$ cat src/rtl/sub_pkg.sv
// Shared types and constants for the bit-serial subtractor.
package sub_pkg;

  // Controller states of the serial subtractor.
  typedef enum logic [1:0] {
    IDLE = 2'd0,
    RUN  = 2'd1,
    FIN  = 2'd2
  } state_e;

  // Operand width used when the parent does not override it.
  localparam int unsigned DEFAULT_WIDTH = 32'd8;

endpackage : sub_pkg

$ cat src/rtl/full_subtractor.sv
// Single-bit full-subtractor cell: DIFF = X - Y - BORROW_IN.
// This is the subtract-direction sibling of the Full_Adder cell.
module full_subtractor (
  input  logic X,
  input  logic Y,
  input  logic BORROW_IN,
  output logic DIFF,
  output logic BORROW_OUT
);

  logic x_xor_y_s;

  // Difference bit and borrow generation for one bit position.
  always_comb begin
    x_xor_y_s  = X ^ Y;
    DIFF       = x_xor_y_s ^ BORROW_IN;
    // A borrow comes out when Y beats X outright, or when the bits tie
    // and a borrow was already pending from the lower position.
    BORROW_OUT = (~X & Y) | (~x_xor_y_s & BORROW_IN);
  end

endmodule : full_subtractor

$ cat src/rtl/serial_subtractor.sv
// Bit-serial two's-complement subtractor, DIFF = X - Y, LSB first.
// One bit is processed per clock through a single full-subtractor cell;
// the result is published (DIFF/BORROW_OUT) only on the edge entering FIN.
module serial_subtractor
  import sub_pkg::*;
#(
  parameter int unsigned WIDTH = DEFAULT_WIDTH
) (
  input  logic             CLK,
  input  logic             RST,
  input  logic             START,
  input  logic [WIDTH-1:0] X,
  input  logic [WIDTH-1:0] Y,
  output logic             BUSY,
  output logic             DONE,
  output logic [WIDTH-1:0] DIFF,
  output logic             BORROW_OUT
);

  localparam int unsigned      CNT_W    = $clog2(WIDTH + 1);
  localparam logic [CNT_W-1:0] LAST_CNT = CNT_W'(WIDTH - 1);

  // Controller state.
  state_e           state_q, state_d;

  // Datapath: operand shift registers, result shift register, borrow, count.
  logic [WIDTH-1:0] sx_q, sx_d;
  logic [WIDTH-1:0] sy_q, sy_d;
  logic [WIDTH-1:0] res_q, res_d;
  logic             borrow_q, borrow_d;
  logic [CNT_W-1:0] cnt_q, cnt_d;

  // Registered outputs.
  logic             busy_q, busy_d;
  logic             done_q, done_d;
  logic [WIDTH-1:0] diff_q, diff_d;
  logic             bout_q, bout_d;

  // Outputs of the single subtractor cell.
  logic             cell_diff_s;
  logic             cell_bout_s;

  full_subtractor u_cell (
    .X          (sx_q[0]),
    .Y          (sy_q[0]),
    .BORROW_IN  (borrow_q),
    .DIFF       (cell_diff_s),
    .BORROW_OUT (cell_bout_s)
  );

  // Next-state, datapath and output decode for the three-state controller.
  always_comb begin
    state_d  = state_q;
    sx_d     = sx_q;
    sy_d     = sy_q;
    res_d    = res_q;
    borrow_d = borrow_q;
    cnt_d    = cnt_q;
    busy_d   = 1'b0;
    done_d   = 1'b0;
    diff_d   = diff_q;
    bout_d   = bout_q;

    case (state_q)
      IDLE: begin
        if (START) begin
          // Capture operands now; later changes on X/Y are irrelevant.
          sx_d     = X;
          sy_d     = Y;
          res_d    = {WIDTH{1'b0}};
          borrow_d = 1'b0;
          cnt_d    = {CNT_W{1'b0}};
          busy_d   = 1'b1;
          state_d  = RUN;
        end else begin
          state_d  = IDLE;
        end
      end

      RUN: begin
        sx_d     = {1'b0, sx_q[WIDTH-1:1]};
        sy_d     = {1'b0, sy_q[WIDTH-1:1]};
        res_d    = {cell_diff_s, res_q[WIDTH-1:1]};
        borrow_d = cell_bout_s;
        cnt_d    = cnt_q + CNT_W'(1);
        if (cnt_q == LAST_CNT) begin
          // Last bit: publish the completed word and the final borrow so
          // they are already valid in the DONE cycle.
          diff_d  = {cell_diff_s, res_q[WIDTH-1:1]};
          bout_d  = cell_bout_s;
          done_d  = 1'b1;
          state_d = FIN;
        end else begin
          busy_d  = 1'b1;
          state_d = RUN;
        end
      end

      FIN: begin
        // Single DONE cycle; START seen here is dropped, not queued.
        state_d = IDLE;
      end

      default: begin
        state_d = IDLE;
      end
    endcase
  end

  // State and datapath registers with synchronous reset taking priority.
  always_ff @(posedge CLK) begin
    if (RST) begin
      state_q  <= IDLE;
      sx_q     <= {WIDTH{1'b0}};
      sy_q     <= {WIDTH{1'b0}};
      res_q    <= {WIDTH{1'b0}};
      borrow_q <= 1'b0;
      cnt_q    <= {CNT_W{1'b0}};
      busy_q   <= 1'b0;
      done_q   <= 1'b0;
      diff_q   <= {WIDTH{1'b0}};
      bout_q   <= 1'b0;
    end else begin
      state_q  <= state_d;
      sx_q     <= sx_d;
      sy_q     <= sy_d;
      res_q    <= res_d;
      borrow_q <= borrow_d;
      cnt_q    <= cnt_d;
      busy_q   <= busy_d;
      done_q   <= done_d;
      diff_q   <= diff_d;
      bout_q   <= bout_d;
    end
  end

  assign BUSY       = busy_q;
  assign DONE       = done_q;
  assign DIFF       = diff_q;
  assign BORROW_OUT = bout_q;

endmodule : serial_subtractor

$ cat config.mk
export PLATFORM = ihp-sg13g2
export DESIGN_NAME = serial_subtractor
export DESIGN_NICKNAME = d
export VERILOG_FILES = /design/src/rtl/sub_pkg.sv /design/src/rtl/full_subtractor.sv /design/src/rtl/serial_subtractor.sv
export SDC_FILE = /design/constraint.sdc
export NUM_CORES = 1
export LEC_CHECK = 0
export BUFFER_PORTS_ARGS = -buffer_cell sg13g2_buf_2
export CORE_ASPECT_RATIO = 0.7
export CORE_MARGIN = 20
export CORE_UTILIZATION = 60
export DETAILED_ROUTE_END_ITERATION = 10
export GPL_TIMING_DRIVEN = 0
export PLACE_DENSITY_LB_ADDON = 0.15
export SLEW_MARGIN = 20
export SYNTH_ARGS = -nofsm -noshare
export SYNTH_HDL_FRONTEND = slang
export SYNTH_SLANG_ARGS = --single-unit
$ cat constraint.sdc
create_clock -name CLK -period 2.9 [get_ports CLK]
set_input_delay 0.58 -clock CLK [delete_from_list [all_inputs] [get_ports CLK]]
set_output_delay 0.58 -clock CLK [all_outputs]
set_load 0.02 [all_outputs]
$ cat ihp-sg13g2_excerpts/config.mk
# Some lines of ihp-sg13g2/config.mk
# A value set with ?= is a default, which the design's own settings replace.
export DONT_USE_CELLS += \
sg13g2_lgcp_1 \
sg13g2_sighold \
sg13g2_slgcp_1 \
sg13g2_dfrbp_2
export IO_PLACER_V ?= Metal2
export IO_PLACER_H ?= Metal3
export CORE_MARGIN ?= 17.5
export PLACE_DENSITY ?= 0.65
export MIN_ROUTING_LAYER    ?= Metal2
export MAX_ROUTING_LAYER    ?= Metal5
$ cat ihp-sg13g2_excerpts/tech.lef
# Some lines of ihp-sg13g2/lef/sg13g2_tech.lef
LAYER Metal2
  TYPE ROUTING ;
  DIRECTION VERTICAL ;
  PITCH 0.48 ;
  WIDTH 0.20 ;
END Metal2
LAYER Metal3
  TYPE ROUTING ;
  DIRECTION HORIZONTAL ;
  PITCH 0.42 ;
  WIDTH 0.20 ;
END Metal3
LAYER Metal4
  TYPE ROUTING ;
  DIRECTION VERTICAL ;
  PITCH 0.48 ;
  WIDTH 0.20 ;
END Metal4
LAYER Metal5
  TYPE ROUTING ;
  DIRECTION HORIZONTAL ;
  PITCH 0.42 ;
  WIDTH 0.20 ;
END Metal5
# Some lines of ihp-sg13g2/lef/sg13g2_stdcell.lef
SITE CoreSite
  CLASS CORE ;
  SIZE 0.48 BY 3.78 ;
END CoreSite
$ cat ihp-sg13g2_excerpts/setRC.tcl
# Some lines of ihp-sg13g2/setRC.tcl
# Resistance in kohm and capacitance in pF, per um of wire. Final timing uses extracted values instead.
set_layer_rc -layer Metal2 -resistance 2.53519E-03 -capacitance 1.69121E-04
set_layer_rc -layer Metal3 -resistance 1.54329E-03 -capacitance 1.82832E-04
set_layer_rc -layer Metal4 -resistance 6.31424E-04 -capacitance 1.66454E-04
set_layer_rc -layer Metal5 -resistance 6.84051E-04 -capacitance 8.57431E-05
set_wire_rc -signal -resistance 2.07259E-03 -capacitance 1.73072E-04
set_wire_rc -clock -resistance 2.48603E-03 -capacitance 1.44812E-04
$ cat ihp-sg13g2_excerpts/cells.lib
/* Excerpt of the cell library that the flow read, with its values unchanged. Cells: for some kinds
   of gate, the type with the most instances after synthesis of the first run. It also covers part
   of the worst setup path after layout of the first run. Delay tables are given for some arcs of
   that path, cut to the rows and columns near its slews and loads. Everything else is left out. */
/* ihp-sg13g2/lib/sg13g2_stdcell_typ_1p20V_25C.lib */
library (sg13g2_stdcell_typ_1p20V_25C) {
  delay_model : table_lookup;
  capacitive_load_unit (1,pf);
  leakage_power_unit : "1pW";
  time_unit : "1ns";
  voltage_unit : "1V";
  nom_temperature : 25;
  nom_voltage : 1.2;
  operating_conditions (sg13g2_stdcell_typ_1p20V_25C) {
    process : 1;
    temperature : 25;
    voltage : 1.2;
  }
  lu_table_template (TIMING_DELAY_7x7ds1) {
    variable_1 : input_net_transition;
    variable_2 : total_output_net_capacitance;
  }
  cell (sg13g2_a21oi_1) {
    area : 9.072;
    cell_leakage_power : 114.477;
    pin (Y) {
      direction : "output";
      function : "!((A1*A2)+B1)";
    }
    pin (A1) {
      direction : "input";
      capacitance : 0.00301392;
      rise_capacitance : 0.00298592;
      fall_capacitance : 0.00304192;
    }
    pin (A2) {
      direction : "input";
      capacitance : 0.00304949;
      rise_capacitance : 0.00309582;
      fall_capacitance : 0.00300316;
    }
    pin (B1) {
      direction : "input";
      capacitance : 0.00287829;
      rise_capacitance : 0.0029488;
      fall_capacitance : 0.00280779;
    }
  }
  cell (sg13g2_buf_1) {
    area : 7.2576;
    pin (X) {
      direction : "output";
      function : "A";
      timing () {
        related_pin : "A";
        timing_sense : positive_unate;
        timing_type : combinational;
        cell_rise (TIMING_DELAY_7x7ds1) {
          index_1 ("0.0186, 0.0966, 0.174, 0.3294");
          index_2 ("0.001, 0.0234, 0.039, 0.0648");
          values ( \
            "0.0497009, 0.115315, 0.158891, 0.230819", \
            "0.0829743, 0.149228, 0.192875, 0.26469", \
            "0.103788, 0.170779, 0.214343, 0.286279", \
            "0.132908, 0.202704, 0.246186, 0.317797" \
          );
        }
      }
    }
    pin (A) {
      direction : "input";
      capacitance : 0.00226339;
      rise_capacitance : 0.00229273;
      fall_capacitance : 0.00223405;
    }
  }
  cell (sg13g2_buf_2) {
    area : 9.072;
    pin (X) {
      direction : "output";
      function : "A";
      timing () {
        related_pin : "A";
        timing_sense : positive_unate;
        timing_type : combinational;
        cell_fall (TIMING_DELAY_7x7ds1) {
          index_1 ("0.0186, 0.0966, 0.174");
          index_2 ("0.001, 0.0468, 0.078");
          values ( \
            "0.0610477, 0.122568, 0.157706", \
            "0.0973287, 0.160149, 0.195372", \
            "0.121182, 0.185907, 0.221283" \
          );
        }
      }
    }
    pin (A) {
      direction : "input";
      capacitance : 0.00261926;
      rise_capacitance : 0.002663;
      fall_capacitance : 0.00257552;
    }
  }
  cell (sg13g2_dfrbpq_1) {
    area : 48.9888;
    cell_leakage_power : 510.516;
    pin (Q) {
      direction : "output";
      function : "IQ";
    }
    pin (CLK) {
      direction : "input";
      capacitance : 0.00276968;
      rise_capacitance : 0.00296935;
      fall_capacitance : 0.00253673;
    }
    pin (D) {
      direction : "input";
      capacitance : 0.00141962;
      rise_capacitance : 0.00140953;
      fall_capacitance : 0.00142972;
    }
    pin (RESET_B) {
      direction : "input";
      capacitance : 0.00508666;
      rise_capacitance : 0.00509659;
      fall_capacitance : 0.00507838;
    }
    ff (IQ,IQN) {
      clear : "RESET_B'";
      clocked_on : "CLK";
      next_state : "D";
    }
  }
  cell (sg13g2_mux2_1) {
    area : 18.144;
    cell_leakage_power : 246.339;
    pin (X) {
      direction : "output";
      function : "(!S*A0)+(S*A1)";
    }
    pin (A0) {
      direction : "input";
      capacitance : 0.00278055;
      rise_capacitance : 0.00282301;
      fall_capacitance : 0.00273808;
    }
    pin (A1) {
      direction : "input";
      capacitance : 0.00288461;
      rise_capacitance : 0.0029269;
      fall_capacitance : 0.00284232;
    }
    pin (S) {
      direction : "input";
      capacitance : 0.00505031;
      rise_capacitance : 0.00509659;
      fall_capacitance : 0.00500403;
    }
  }
  cell (sg13g2_nand2_1) {
    area : 7.2576;
    cell_leakage_power : 81.2456;
    pin (Y) {
      direction : "output";
      function : "!(A*B)";
    }
    pin (A) {
      direction : "input";
      capacitance : 0.00288593;
      rise_capacitance : 0.00292764;
      fall_capacitance : 0.00284422;
    }
    pin (B) {
      direction : "input";
      capacitance : 0.00297812;
      rise_capacitance : 0.00309603;
      fall_capacitance : 0.0028602;
    }
  }
  cell (sg13g2_nor2_1) {
    area : 7.2576;
    cell_leakage_power : 82.9235;
    pin (Y) {
      direction : "output";
      function : "!(A+B)";
      timing () {
        related_pin : "A";
        timing_sense : negative_unate;
        timing_type : combinational;
        cell_fall (TIMING_DELAY_7x7ds1) {
          index_1 ("0.0966, 0.174");
          index_2 ("0.001, 0.0234");
          values ( \
            "0.0514367, 0.123247", \
            "0.0665129, 0.158645" \
          );
        }
      }
    }
    pin (A) {
      direction : "input";
      capacitance : 0.00304068;
      rise_capacitance : 0.00301218;
      fall_capacitance : 0.00306918;
    }
    pin (B) {
      direction : "input";
      capacitance : 0.00291906;
      rise_capacitance : 0.00299277;
      fall_capacitance : 0.00284534;
    }
  }
  cell (sg13g2_nor3_1) {
    area : 9.072;
    pin (Y) {
      direction : "output";
      function : "!(A+B+C)";
      timing () {
        related_pin : "C";
        timing_sense : negative_unate;
        timing_type : combinational;
        cell_rise (TIMING_DELAY_7x7ds1) {
          index_1 ("0.0186, 0.0966, 0.174");
          index_2 ("0.001, 0.0234");
          values ( \
            "0.05497, 0.255903", \
            "0.079928, 0.28532", \
            "0.0963977, 0.315647" \
          );
        }
      }
    }
    pin (A) {
      direction : "input";
      capacitance : 0.00301098;
      rise_capacitance : 0.00297013;
      fall_capacitance : 0.00305182;
    }
    pin (B) {
      direction : "input";
      capacitance : 0.00302226;
      rise_capacitance : 0.00301265;
      fall_capacitance : 0.00303188;
    }
    pin (C) {
      direction : "input";
      capacitance : 0.00289876;
      rise_capacitance : 0.00297618;
      fall_capacitance : 0.00282134;
    }
  }
  cell (sg13g2_o21ai_1) {
    area : 9.072;
    pin (Y) {
      direction : "output";
      function : "!((A1+A2)*B1)";
      timing () {
        related_pin : "A2";
        timing_sense : negative_unate;
        timing_type : combinational;
        cell_rise (TIMING_DELAY_7x7ds1) {
          index_1 ("0.0186, 0.0966, 0.174");
          index_2 ("0.001, 0.0234");
          values ( \
            "0.0584838, 0.216364", \
            "0.0878974, 0.251992", \
            "0.108542, 0.286795" \
          );
        }
      }
    }
    pin (A1) {
      direction : "input";
      capacitance : 0.00337155;
      rise_capacitance : 0.00346418;
      fall_capacitance : 0.00327892;
    }
    pin (A2) {
      direction : "input";
      capacitance : 0.0033406;
      rise_capacitance : 0.00352754;
      fall_capacitance : 0.00315366;
    }
    pin (B1) {
      direction : "input";
      capacitance : 0.00320963;
      rise_capacitance : 0.00329962;
      fall_capacitance : 0.00311964;
    }
  }
}
## Word-level counts from Yosys, hierarchy flattened

Cells that the tools add are included.

- Bitwise operators: 8
- Multiplexer cells: 17
- Add/sub/neg operators: 1
- Reduce and logical (&&, ||, !) cells: 5
- Equality and inequality tests: 3

Operators with widths:

| cell | number |
|---|---|
| $pmux 8 s2 | 3 |
| $mux 8 | 3 |
| $pmux 4 s2 | 1 |
| $mux 1 | 5 |
| $add 4x1->4 const B | 1 |
| $eq 4x3->1 const B | 1 |
| $mux 4 | 1 |
| $pmux 1 s2 | 2 |
| $pmux 2 s2 | 1 |
| $reduce_and 2->1 | 2 |
| $not 1->1 | 3 |
| $and 1x1->1 | 2 |
| $eq 2x1->1 const B | 1 |
| $logic_not 2->1 | 1 |
| $mux 2 | 1 |
| $ne 2x2->1 const B | 1 |
| $reduce_bool 2->1 | 1 |
| $reduce_or 2->1 | 1 |
| $xor 1x1->1 | 2 |
| $or 1x1->1 | 1 |

- Logic and storage cells: 44
- Register bits after elaboration: 42
- Input bits: 19

## Longest topological paths before layout

Gate-level depths: netlist of the first run.

- Word-level depth: 5
- Gate-level depth with buffers: 6
- Depth with buffers taken out: 4

## Modules after synthesis

A second synthesis of the first run with hierarchy kept.

- Cells, all modules: 190
- Area total of the unflattened synthesis: 3548.5 µm²

By module, submodules not included:

| module | area an instance (µm²) | cells an instance | sequential area each (µm²) | times used |
|---|---|---|---|---|
| serial_subtractor | 3495.9 | 185 | 1959.6 | 1 |
| full_subtractor | 52.6 | 5 | 0.0 | 1 |

## Worst setup path after synthesis of the first run

Ideal clock, no wire load.

- Path type: input -> register
- From: in START
- To: reg res_q[2]
- Required time: 2.778 ns
- Path slack: 1.664 ns
- Stages: 5
- Data arrival time: 1.114 ns
- Path through: o21ai_1 buf_1 buf_1 a22oi_1 nor2_1

- Longest elaborated chain between the ends: 2

Ends and longest elaborated chain:

| element | RTL line | RTL |
|---|---|---|
| start, declared | serial_subtractor.sv:11 | `input logic START,` |
| $ne 2x2->1 (no line) | - |  |
| $reduce_and 2->1 (no line) | - |  |
| end signal, assigned | serial_subtractor.sv:116 | `res_q <= {WIDTH{1'b0}};` |
| end signal, assigned | serial_subtractor.sv:127 | `res_q <= res_d;` |
| end, declared | serial_subtractor.sv:29 | `logic [WIDTH-1:0] res_q, res_d;` |

Every way passes these cells.
A chain may end at the register's enable or synchronous reset.

## Worst setup path in the final report of the first run

- From: in START
- To: reg sy_q[0]

- Longest elaborated chain between the ends: 2

Ends and longest elaborated chain:

| element | RTL line | RTL |
|---|---|---|
| $ne 2x2->1 (no line) | - |  |
| $reduce_and 2->1 (no line) | - |  |
| end signal, assigned | serial_subtractor.sv:115 | `sy_q <= {WIDTH{1'b0}};` |
| end signal, assigned | serial_subtractor.sv:126 | `sy_q <= sy_d;` |
| end, declared | serial_subtractor.sv:28 | `logic [WIDTH-1:0] sy_q, sy_d;` |

Every way passes these cells.

## Cells and area after synthesis of the first run, for the excerpt's cell types

Cells by type:

| library cell | number | total area (µm²) |
|---|---|---|
| nor2_1 | 45 | 326.6 |
| dfrbpq_1 | 40 | 1959.6 |
| nand2_1 | 17 | 123.4 |
| nor3_1 | 16 | 145.2 |
| mux2_1 | 13 | 235.9 |
| a21oi_1 | 13 | 117.9 |
| buf_1 | 11 | 79.8 |
| o21ai_1 | 6 | 54.4 |
| buf_2 | 1 | 9.1 |
| other types (17) | 34 | 378.8 |
| total | 196 | 3430.7 |

## Worst setup path after layout of the first run, arc by arc

Extracted parasitics: loads include the wires, and delays are computed at the effective capacitance, not at the whole load.

- Path type: input -> register
- Input arrival: 0.5800 ns

Arcs:

| library cell | timing arc | edges | wire delay to the input (ns) | slew at the input (ns) | load capacitance (pF) | arc delay (ns) |
|---|---|---|---|---|---|---|
| buf_2 | A -> X | fall -> fall | 0.0001 | 0.0002 | 0.0189 | 0.0764 |
| o21ai_1 | A2 -> Y | fall -> rise | 0.0001 | 0.0402 | 0.0035 | 0.0847 |
| buf_1 | A -> X | rise -> rise | 0.0000 | 0.0771 | 0.0089 | 0.0979 |
| buf_1 | A -> X | rise -> rise | 0.0000 | 0.0462 | 0.0424 | 0.1802 |
| buf_1 | A -> X | rise -> rise | 0.0004 | 0.1778 | 0.0196 | 0.1600 |
| buf_1 | A -> X | rise -> rise | 0.0001 | 0.0892 | 0.0412 | 0.1954 |
| nor2_1 | A -> Y | rise -> fall | 0.0003 | 0.1728 | 0.0038 | 0.0780 |
| nor3_1 | C -> Y | fall -> rise | 0.0000 | 0.0503 | 0.0053 | 0.1038 |

- Data arrival time: 1.5576 ns
- Required time: 2.9843 ns
- Path slack: 1.4267 ns

==> results of run 1 <==
[critical path: cells and delay by family]
family / cells / cell delay [ns]
AO/OA/AOI/OAI: 1 / 0.08
buffers and inverters: 5 / 0.72
AND/OR/NAND/NOR: 2 / 0.18
[cell families (layout without fill, tap and decap cells)]
logic type	after synthesis	count (layout)	share of synthesized area, %
mux	13	13	6.88
compound gates	29	29	8.19
simple gates	94	94	22.8
flops	40	40	57.1
xor+xnor	2	2	0.846
buf+inv	17	67	3.91
other cells	1	40	0.212
[state kept, by name, indices dropped and copies added, names as in the netlist]
| register | cells |
|---|---|
| DONE | 1 |
| state_q | 2 |
| DIFF | 8 |
| borrow_q | 1 |
| sy_q | 8 |
| BORROW_OUT | 1 |
| res_q | 7 |
| sx_q | 8 |
| cnt_q | 4 |
[synthesized netlist by cell type]
| cell type | count | area [sq um] |
|---|---|---|
| inv_1 | 4 | 21.8 |
| a21oi_1 | 13 | 118 |
| nand2b_2 | 1 | 14.5 |
| nand3_1 | 1 | 9.07 |
| a22oi_1 | 10 | 108 |
| o21ai_1 | 6 | 54.4 |
| nor2b_1 | 3 | 27.2 |
| nand4_1 | 1 | 10.9 |
| and3_1 | 1 | 12.7 |
| tiehi | 1 | 7.26 |
| buf_8 | 1 | 23.6 |
| or3_1 | 1 | 12.7 |
| nand3b_1 | 1 | 12.7 |
| nor2_1 | 45 | 327 |
| nor3_2 | 1 | 16.3 |
| buf_2 | 1 | 9.07 |
| dfrbpq_1 | 40 | 1960 |
| mux2_1 | 13 | 236 |
| and2_1 | 3 | 27.2 |
| or4_1 | 1 | 14.5 |
| nand2b_1 | 1 | 9.07 |
| buf_1 | 11 | 79.8 |
| nor3_1 | 16 | 145 |
| nand2_1 | 17 | 123 |
| xnor2_1 | 2 | 29.0 |
| nor4_2 | 1 | 21.8 |
[layer usage]
| metal | vias to the layer above | wire (microns) | track usage, % |
|---|---|---|---|
| Metal1 | 838 | - | - |
| Metal2 | 653 | 3140 | 16.1 |
| Metal3 | 24 | 2770 | 10.9 |
| Metal4 | 0 | 122 | 0 |
| Metal5 | - | 0 | 0 |
[power by group through the flow]
stage / logic [mW] / registers (mW) / clock network (mW)
finish: 0.0854 / 0.779 / 0.230
global placement: 0.0768 / 0.787 / 0
CTS: 0.0838 / 0.779 / 0.236
global route: 0.0956 / 0.780 / 0.256
detailed placement: 0.0832 / 0.788 / 0
floorplan: 0.0575 / 0.786 / 0
[per-stage QoR]
stage	total power, mW	instances	worst slack (ns)	utilization, %
finish	1.10	285	1.43	77.2
global route	1.13	285	1.33	77.2
CTS	1.10	285	1.45	77.2
detailed placement	0.871	276	1.21	74.8
global placement	0.864	263	1.42	73.1
floorplan	0.843	235	1.66	-
[final cells by class]
type | instances | area [sq um]
Sequential cell | 40 | 1960
Clock buffer | 9 | 131
Buffer | 13 | 112
Tie cell | 40 | 290
Multi-Input combinational cell | 138 | 1330
Fill cell | 250 | 1240
Inverter | 4 | 21.8
Timing Repair Buffer | 41 | 348
[worst min-delay path by stage]
stage / from / to / slack, ns / cells past startpoint
3_3_place_gp: DIFF[0] / DIFF[0] / 0.29 / 2
5_1_grt: DIFF[4] / DIFF[4] / 0.32 / 2
4_1_cts: DIFF[4] / DIFF[4] / 0.30 / 2
6_report: DIFF[4] / DIFF[4] / 0.30 / 2
3_5_place_dp: DIFF[4] / DIFF[4] / 0.29 / 2
2_1_floorplan: res_q[1] / DIFF[0] / 0.27 / 2
==> results.toml, run 1 <==
[finish]
nets = 306
area_delta_synth_final_pct = 22.2
drive_above_1_share_pct = 14.7
antenna_cells = 0
design_area_sq_um = 4190
layout_commonest_cell = "nor2_1"
mostFrequentLayoutCells = "nor2_1 (45), dfrbpq_1 (40), tiehi (40)"

[drt]
ant_nets = 0
wirelength_microns = 6040
firstDrtPassIters = 4
drtIter0Drc = 52
vias = 1515
vias_per_cell = 5.32
drc = 0
wire_per_inst_microns = 21.2

[placement]
io_buffers = 28
dp_hpwl_microns = 4760
placedInstanceArea_sq_um = 4060
globalplace.congestion = 0.503

[global_routing]
grt_pass1_wl_microns = 9890
gr-total-overflow = 0
grt_max_degree = 9
grt_use_total_pct = 6.58
grt_pass1_vias = 1655
antenna_found_initial = 0

[worst_setup_path]
cpPeakStageDelay_ns = 0.20
r2r.worst_path.cells = 8
crit_end = "sy_q[0]"
cp_data_arrival_time_ns = 1.56
cp_common_cell = "buf_1"
regToRegStartpoint = "state_q[1]"
crit_required_ns = 2.98
path_cells = "buf_2 -> o21ai_1 -> buf_1 -> buf_1 -> buf_1 -> buf_1 -> nor2_1 -> nor3_1"
r2r_slack_ns = 1.45
crit_fanout = 8
r2r_end = "sx_q[1]"
critPathSlowestCell = "buf_1"
cp-end-kind = "register"
crit_type = "in2reg"
setup.worst_path.start = "START"
start_kind = "primary input"

[synth]
yosysSeqAreaShare_pct = 57.1
ys_warn_count = 1
synth_cell_types = 26
synth_seq_cells = 40
synthesis.area_sq_um = 3430
syn_area_per_cell_sq_um = 17.5
syn_inst = 196

[clock_network]
clkSinkCount = 40
cts.repair.resized = 0
cts_inserted_buffers = 9
cts_setup_buffers = 0
path_clk_slew_ns = 0.04
cts_tree = "done"
root_buffer = "buf_4"
cts_buffer_depth = 2
holdBufCountCts = 0
htreeDepth = 3
clk_latency_ns = 0.22

[outcome]
status = "finished clean"

[die]
core_sq_um = 5430
initial_core_util_pct = 63.2
io_pins = 30
dieArea_sq_um = 13500
taps = 0
num_rows = 16
die-height_microns = 103
die_w_microns = 130

[run]
maxCapViolCount = 0

[hold_path]
hp-class = "reg2reg"

[sta]
fin_crit_ns = 1.47
drv_fanout = 0
rsz0062_at_grt = "no"
final_max_slew_viol_count = 0
hold_viol_final = 0
tightest_slew_ns = 0.218
setup-tns-final_ns = 0
setup_viol = 0
fin_skew_ns = 0.00662
slew_headroom_pct = 91.3
fin_hold_ws_ns = 0.297
fin_crit_sh_pct = 50.8
fmaxAchievable_mhz = 679

[pwr]
ir_drop_mv = 1.63
p_sw_uw = 173
combPwrFrac_pct = 7.8
p_per_area_nw_per_um2 = 261
clock_power_share_pct = 21.0
p_seq_share_pct = 71.2
power.leakage_nw = 94.7
intPower_uw = 922
switching_share_pct = 15.8
(Power assumes the default switching activity.)
==> run 2: changes to the inputs <==
Settings changed: ABC_AREA set to 1, CORE_UTILIZATION 60 to 56.
Clock period 2.9 ns to 1.5 ns, I/O delays scaled along.
==> results.toml, run 2 <==
[global_routing]
grt_pass1_wl_microns = 10300
grt_pass1_vias = 1627
gr-total-overflow = 0
antenna_found_initial = 0
grt_max_degree = 9
grt_use_total_pct = 6.83

[pwr]
combPwrFrac_pct = 6.7
p_sw_uw = 338
p_per_area_nw_per_um2 = 517
switching_share_pct = 16.1
clock_power_share_pct = 21.3
ir_drop_mv = 5.93
intPower_mw = 1.76
fin_total_pwr_mw = 2.10
power.leakage_nw = 108
p_seq_share_pct = 71.9

[worst_setup_path]
crit_required_ns = 1.60
cp-end-kind = "register"
crit_type = "reg2reg"
r2r_end = "sx_q[7]"
r2r.worst_path.cells = 9
crit_fanout = 8
cp_data_arrival_time_ns = 1.51
regToRegStartpoint = "state_q[0]"
r2r_slack_ns = 0.09
start_kind = "register"

[sta]
slew_headroom_pct = 92.1
fin_crit_sh_pct = 94.2
drv_fanout = 0
fin_crit_ns = 1.41
tightest_slew_ns = 0.197
hold_viol_final = 0
rsz0062_at_grt = "no"
setup_viol = 0
fin_skew_ns = 0.00410
layout_setup_ws_ns = 0.0871
final_max_slew_viol_count = 0
fmaxAchievable_mhz = 708

[clock_network]
htreeDepth = 3
cts_tree = "done"
cts_setup_buffers = 0
path_clk_slew_ns = 0.04
cts.repair.resized = 0
clk_latency_ns = 0.23
cts_inserted_buffers = 9
cts_buffer_depth = 2
holdBufCountCts = 0
clkSinkCount = 40
root_buffer = "buf_4"

[hold_path]
hp-class = "in2reg"
whs_endpoint = "sy_q[7]"
min_path_cells = 3
hold_start = "Y[7]"

[finish]
drive_above_1_share_pct = 15.9
nets = 310
area_delta_synth_final_pct = 23.2
mostFrequentLayoutCells = "dfrbpq_1 (40), tiehi (40), nand2_1 (38)"
antenna_cells = 0

[outcome]
status = "finished clean"

[die]
num_rows = 16
dieArea_sq_um = 13700
die_w_microns = 132
die-height_microns = 104
initial_core_util_pct = 59.7
taps = 0
core_sq_um = 5520
io_pins = 30

[drt]
ant_nets = 0
drc = 0
wire_per_inst_microns = 21.8
firstDrtPassIters = 4
vias_per_cell = 5.40
drtIter0Drc = 112
wirelength_microns = 6300
vias = 1560

[synth]
synth_top_flop_cell = "dfrbpq_1"
ys_top_cells_by_area = "dfrbpq_1 (60%), a21oi_1 (9.4%), nand2_1 (8.4%)"
yosys.area.top_type_share_pct = 59.5
synth_most_common_cell = "dfrbpq_1"
syn_area_per_cell_sq_um = 16.5
synth_seq_cells = 40
ys_warn_count = 1
syn_inst = 200
synthesis.area_sq_um = 3290
synthTopCellsByCount = "dfrbpq_1 (40), nand2_1 (38), a21oi_1 (34)"
synth_cell_types = 20
yosysSeqAreaShare_pct = 59.5
yosysTopAreaCell = "dfrbpq_1"

[run]
maxCapViolCount = 0

[placement]
place_ws_ns = -0.0893
dp_hpwl_microns = 4970
globalplace.congestion = 0.486
io_buffers = 28
run 2: cell count changes after synthesis, moves of 10 or more:
cell | before | now
nor2_1 | 45 | 16
nand3_1 | 1 | 11
a21oi_1 | 13 | 34
o21ai_1 | 6 | 17
mux2_1 | 13 | 0
nand2_1 | 17 | 38
nor3_1 | 16 | 5
run 2: final cells by class:
cell class,instances,area (sq um)
Tie cell,40,290
Inverter,10,63.5
Buffer,12,92.5
Fill cell,268,1460
Clock buffer,9,131
Multi-Input combinational cell,137,1170
Timing Repair Buffer,41,350
Sequential cell,40,1960
run 2: critical path, cell delays in order (launching register included):
cell and delay, ns:
dfrbpq_1 0.22, o21ai_1 0.09, buf_2 0.09, buf_1 0.15
inv_2 0.06, buf_1 0.18, buf_2 0.16, buf_2 0.15
nand3_1 0.09, a21oi_1 0.09
run 2: layer usage:
metal	global-route usage [%]	wire (microns)
Metal4	0	227
Metal3	11.2	2840
Metal2	16.9	3240
Metal5	0	0
run 2: worst max path at each step:
stage	from	endpoint	slack [ns]	cells past startpoint
floorplan	state_q[0]	BORROW_OUT	0.55	6
global placement	RST	DIFF[6]	0.33	5
detailed placement	START	sy_q[7]	-0.09	10
CTS	state_q[0]	sy_q[7]	0.03	9
global route	state_q[0]	sx_q[7]	0.02	9
finish	state_q[0]	sx_q[7]	0.09	9
run 2: metrics by stage:
step	area (sq um)	util (%)	TNS, ns	hold WS [ns]	std cells
final	4060	73.5	0	0.256	289
after global routing	4060	73.5	0	0.251	289
after CTS	4050	73.5	0	0.249	289
after detailed placement	3920	71.1	-0.412	0.287	280
after global placement	3830	69.4	0	0.284	267
after floorplan	3570	-	0	0.274	239
run 2: cell families after synthesis:
family | synth area share, %
compound gates | 16.7
buf+inv | 4.74
flops | 59.5
other cells | 0.221
simple gates | 18.8
run 2: power by group through the flow:
stage / Clock (mW) / Sequential [mW] / Combinational [mW]
final: 0.447 / 1.51 / 0.141
after detailed placement: 0 / 1.52 / 0.138
after CTS: 0.455 / 1.51 / 0.138
after global routing: 0.486 / 1.51 / 0.159
after global placement: 0 / 1.52 / 0.125
after floorplan: 0 / 1.52 / 0.0845
==> run 3: changes to the inputs <==
Settings changed: CORE_ASPECT_RATIO 0.7 to unset, CORE_UTILIZATION 56 to 60.
Clock period 1.5 ns to 1.8 ns, I/O delays scaled along.
==> results.toml, run 3 (synthesis gave the netlist of run 2 again) <==
[sta]
fin_crit_sh_pct = 80.2
hold_viol_final = 0
fmaxAchievable_mhz = 692
fin_skew_ns = 0.00306
tightest_slew_ns = 0.211
drv_fanout = 0
layout_setup_ws_ns = 0.356
fin_crit_ns = 1.44
slew_headroom_pct = 91.6
setup-tns-final_ns = 0
fin_hold_ws_ns = 0.295
rsz0062_at_grt = "no"
final_max_slew_viol_count = 0
setup_viol = 0

[clock_network]
cts_buffer_depth = 2
clk_latency_ns = 0.22
root_buffer = "buf_4"
cts_inserted_buffers = 9
cts.repair.resized = 0
htreeDepth = 3
cts_setup_buffers = 0
cts_tree = "done"
path_clk_slew_ns = 0.04
clkSinkCount = 40
holdBufCountCts = 0

[worst_setup_path]
cp_common_cell = "buf_1"
cpPeakStageDelay_ns = 0.22
cp_data_arrival_time_ns = 1.54
critPathBufInv = 6
regToRegStartpoint = "state_q[0]"
start_kind = "register"
crit_required_ns = 1.89
critPathSlowestCell = "dfrbpq_1"
crit_family = "buffers and inverters"
r2r_end = "sx_q[7]"
r2r.worst_path.cells = 9
cp-end-kind = "register"
crit_fanout = 8
crit_type = "reg2reg"
r2r_slack_ns = 0.36
path_cells = "o21ai_1 -> buf_2 -> buf_1 -> inv_2 -> buf_1 -> buf_2 -> buf_1 -> nand3_1 -> a21oi_1"

[hold_path]
whs_endpoint = "DIFF[1]"
hp-class = "reg2reg"
hold_start = "DIFF[1]"
min_path_cells = 2

[die]
io_pins = 30
dieArea_sq_um = 13000
num_rows = 18
die_w_microns = 114
die-height_microns = 114
taps = 0
core_sq_um = 5000
initial_core_util_pct = 65.9

[placement]
dp_hpwl_microns = 4800
place_ws_ns = 0.196
globalplace.congestion = 0.484
placedInstanceArea_sq_um = 3920
dp_cells = 280
io_buffers = 28

[finish]
design_area_sq_um = 4050
area_delta_synth_final_pct = 23.2
antenna_cells = 0
n_fill_cell = 220
mostFrequentLayoutCells = "dfrbpq_1 (40), tiehi (40), nand2_1 (38)"
drive_above_1_share_pct = 15.6
fin_cells = 289
nets = 310

[drt]
vias = 1560
vias_per_cell = 5.40
drtIter0Drc = 82
wire_per_inst_microns = 20.7
firstDrtPassIters = 4
wirelength_microns = 5990
ant_nets = 0
drc = 0

[run]
maxCapViolCount = 0

[global_routing]
grt_use_total_pct = 6.95
grt_pass1_wl_microns = 9710
grt_max_degree = 9
grt_pass1_vias = 1573
antenna_found_initial = 0
gr-total-overflow = 0

[pwr]
ir_drop_mv = 4.35
power.leakage_nw = 76.7
p_per_area_nw_per_um2 = 429

[outcome]
status = "finished clean"
[run 3: changes by cell type in the layout (fill, tap and decap cells not counted)]
cell / previous run / this run
buf_1: 21 / 22
buf_2: 32 / 31
[run 3: worst max-delay path by stage]
stage,end,slack (ns),startpoint,depth (start not counted)
2_1_floorplan,DIFF[4],0.80,RST,5
3_3_place_gp,DIFF[6],0.61,RST,5
3_5_place_dp,sx_q[7],0.20,START,10
4_1_cts,sx_q[7],0.37,state_q[0],9
5_1_grt,sy_q[7],0.21,state_q[0],9
6_report,sx_q[7],0.36,state_q[0],9
[run 3: worst min-delay path: stages (launching register included)]
cell and delay [ns]:
dfrbpq_1 0.18, nand3_1 0.04, nand2_1 0.04
[run 3: cell type report]
| class | count | area [sq um] | share of cell area, % |
|---|---|---|---|
| plain buffers | 12 | 92.5 | 2.28 |
| clock buffers | 9 | 131 | 3.22 |
| inverters | 10 | 63.5 | 1.57 |
| multi-input cells | 137 | 1170 | 28.8 |
| flip-flops and latches | 40 | 1960 | 48.3 |
| tie cells | 40 | 290 | 7.16 |
| repair buffers | 41 | 348 | 8.59 |
[run 3: through the flow]
step	power, mW	utilization (%)
floorplan	1.34	-
finish	1.74	81.1
detailed placement	1.38	78.5
global route	1.80	81.1
global placement	1.37	76.6
CTS	1.75	81.1
[run 3: per-layer routing]
layer	vias to the layer above	GRT usage [%]	wire, microns
Metal5	-	0	0
Metal4	0	0	132
Metal1	846	-	-
Metal2	683	18.6	3360
Metal3	31	10.2	2500
[run 3: report_power, final]
part	internal, mW	switching, mW	total [mW]
Clock	0.183	0.184	0.367
Combinational	0.0406	0.0761	0.117
Sequential	1.24	0.0135	1.25
Total	1.46	0.274	1.74
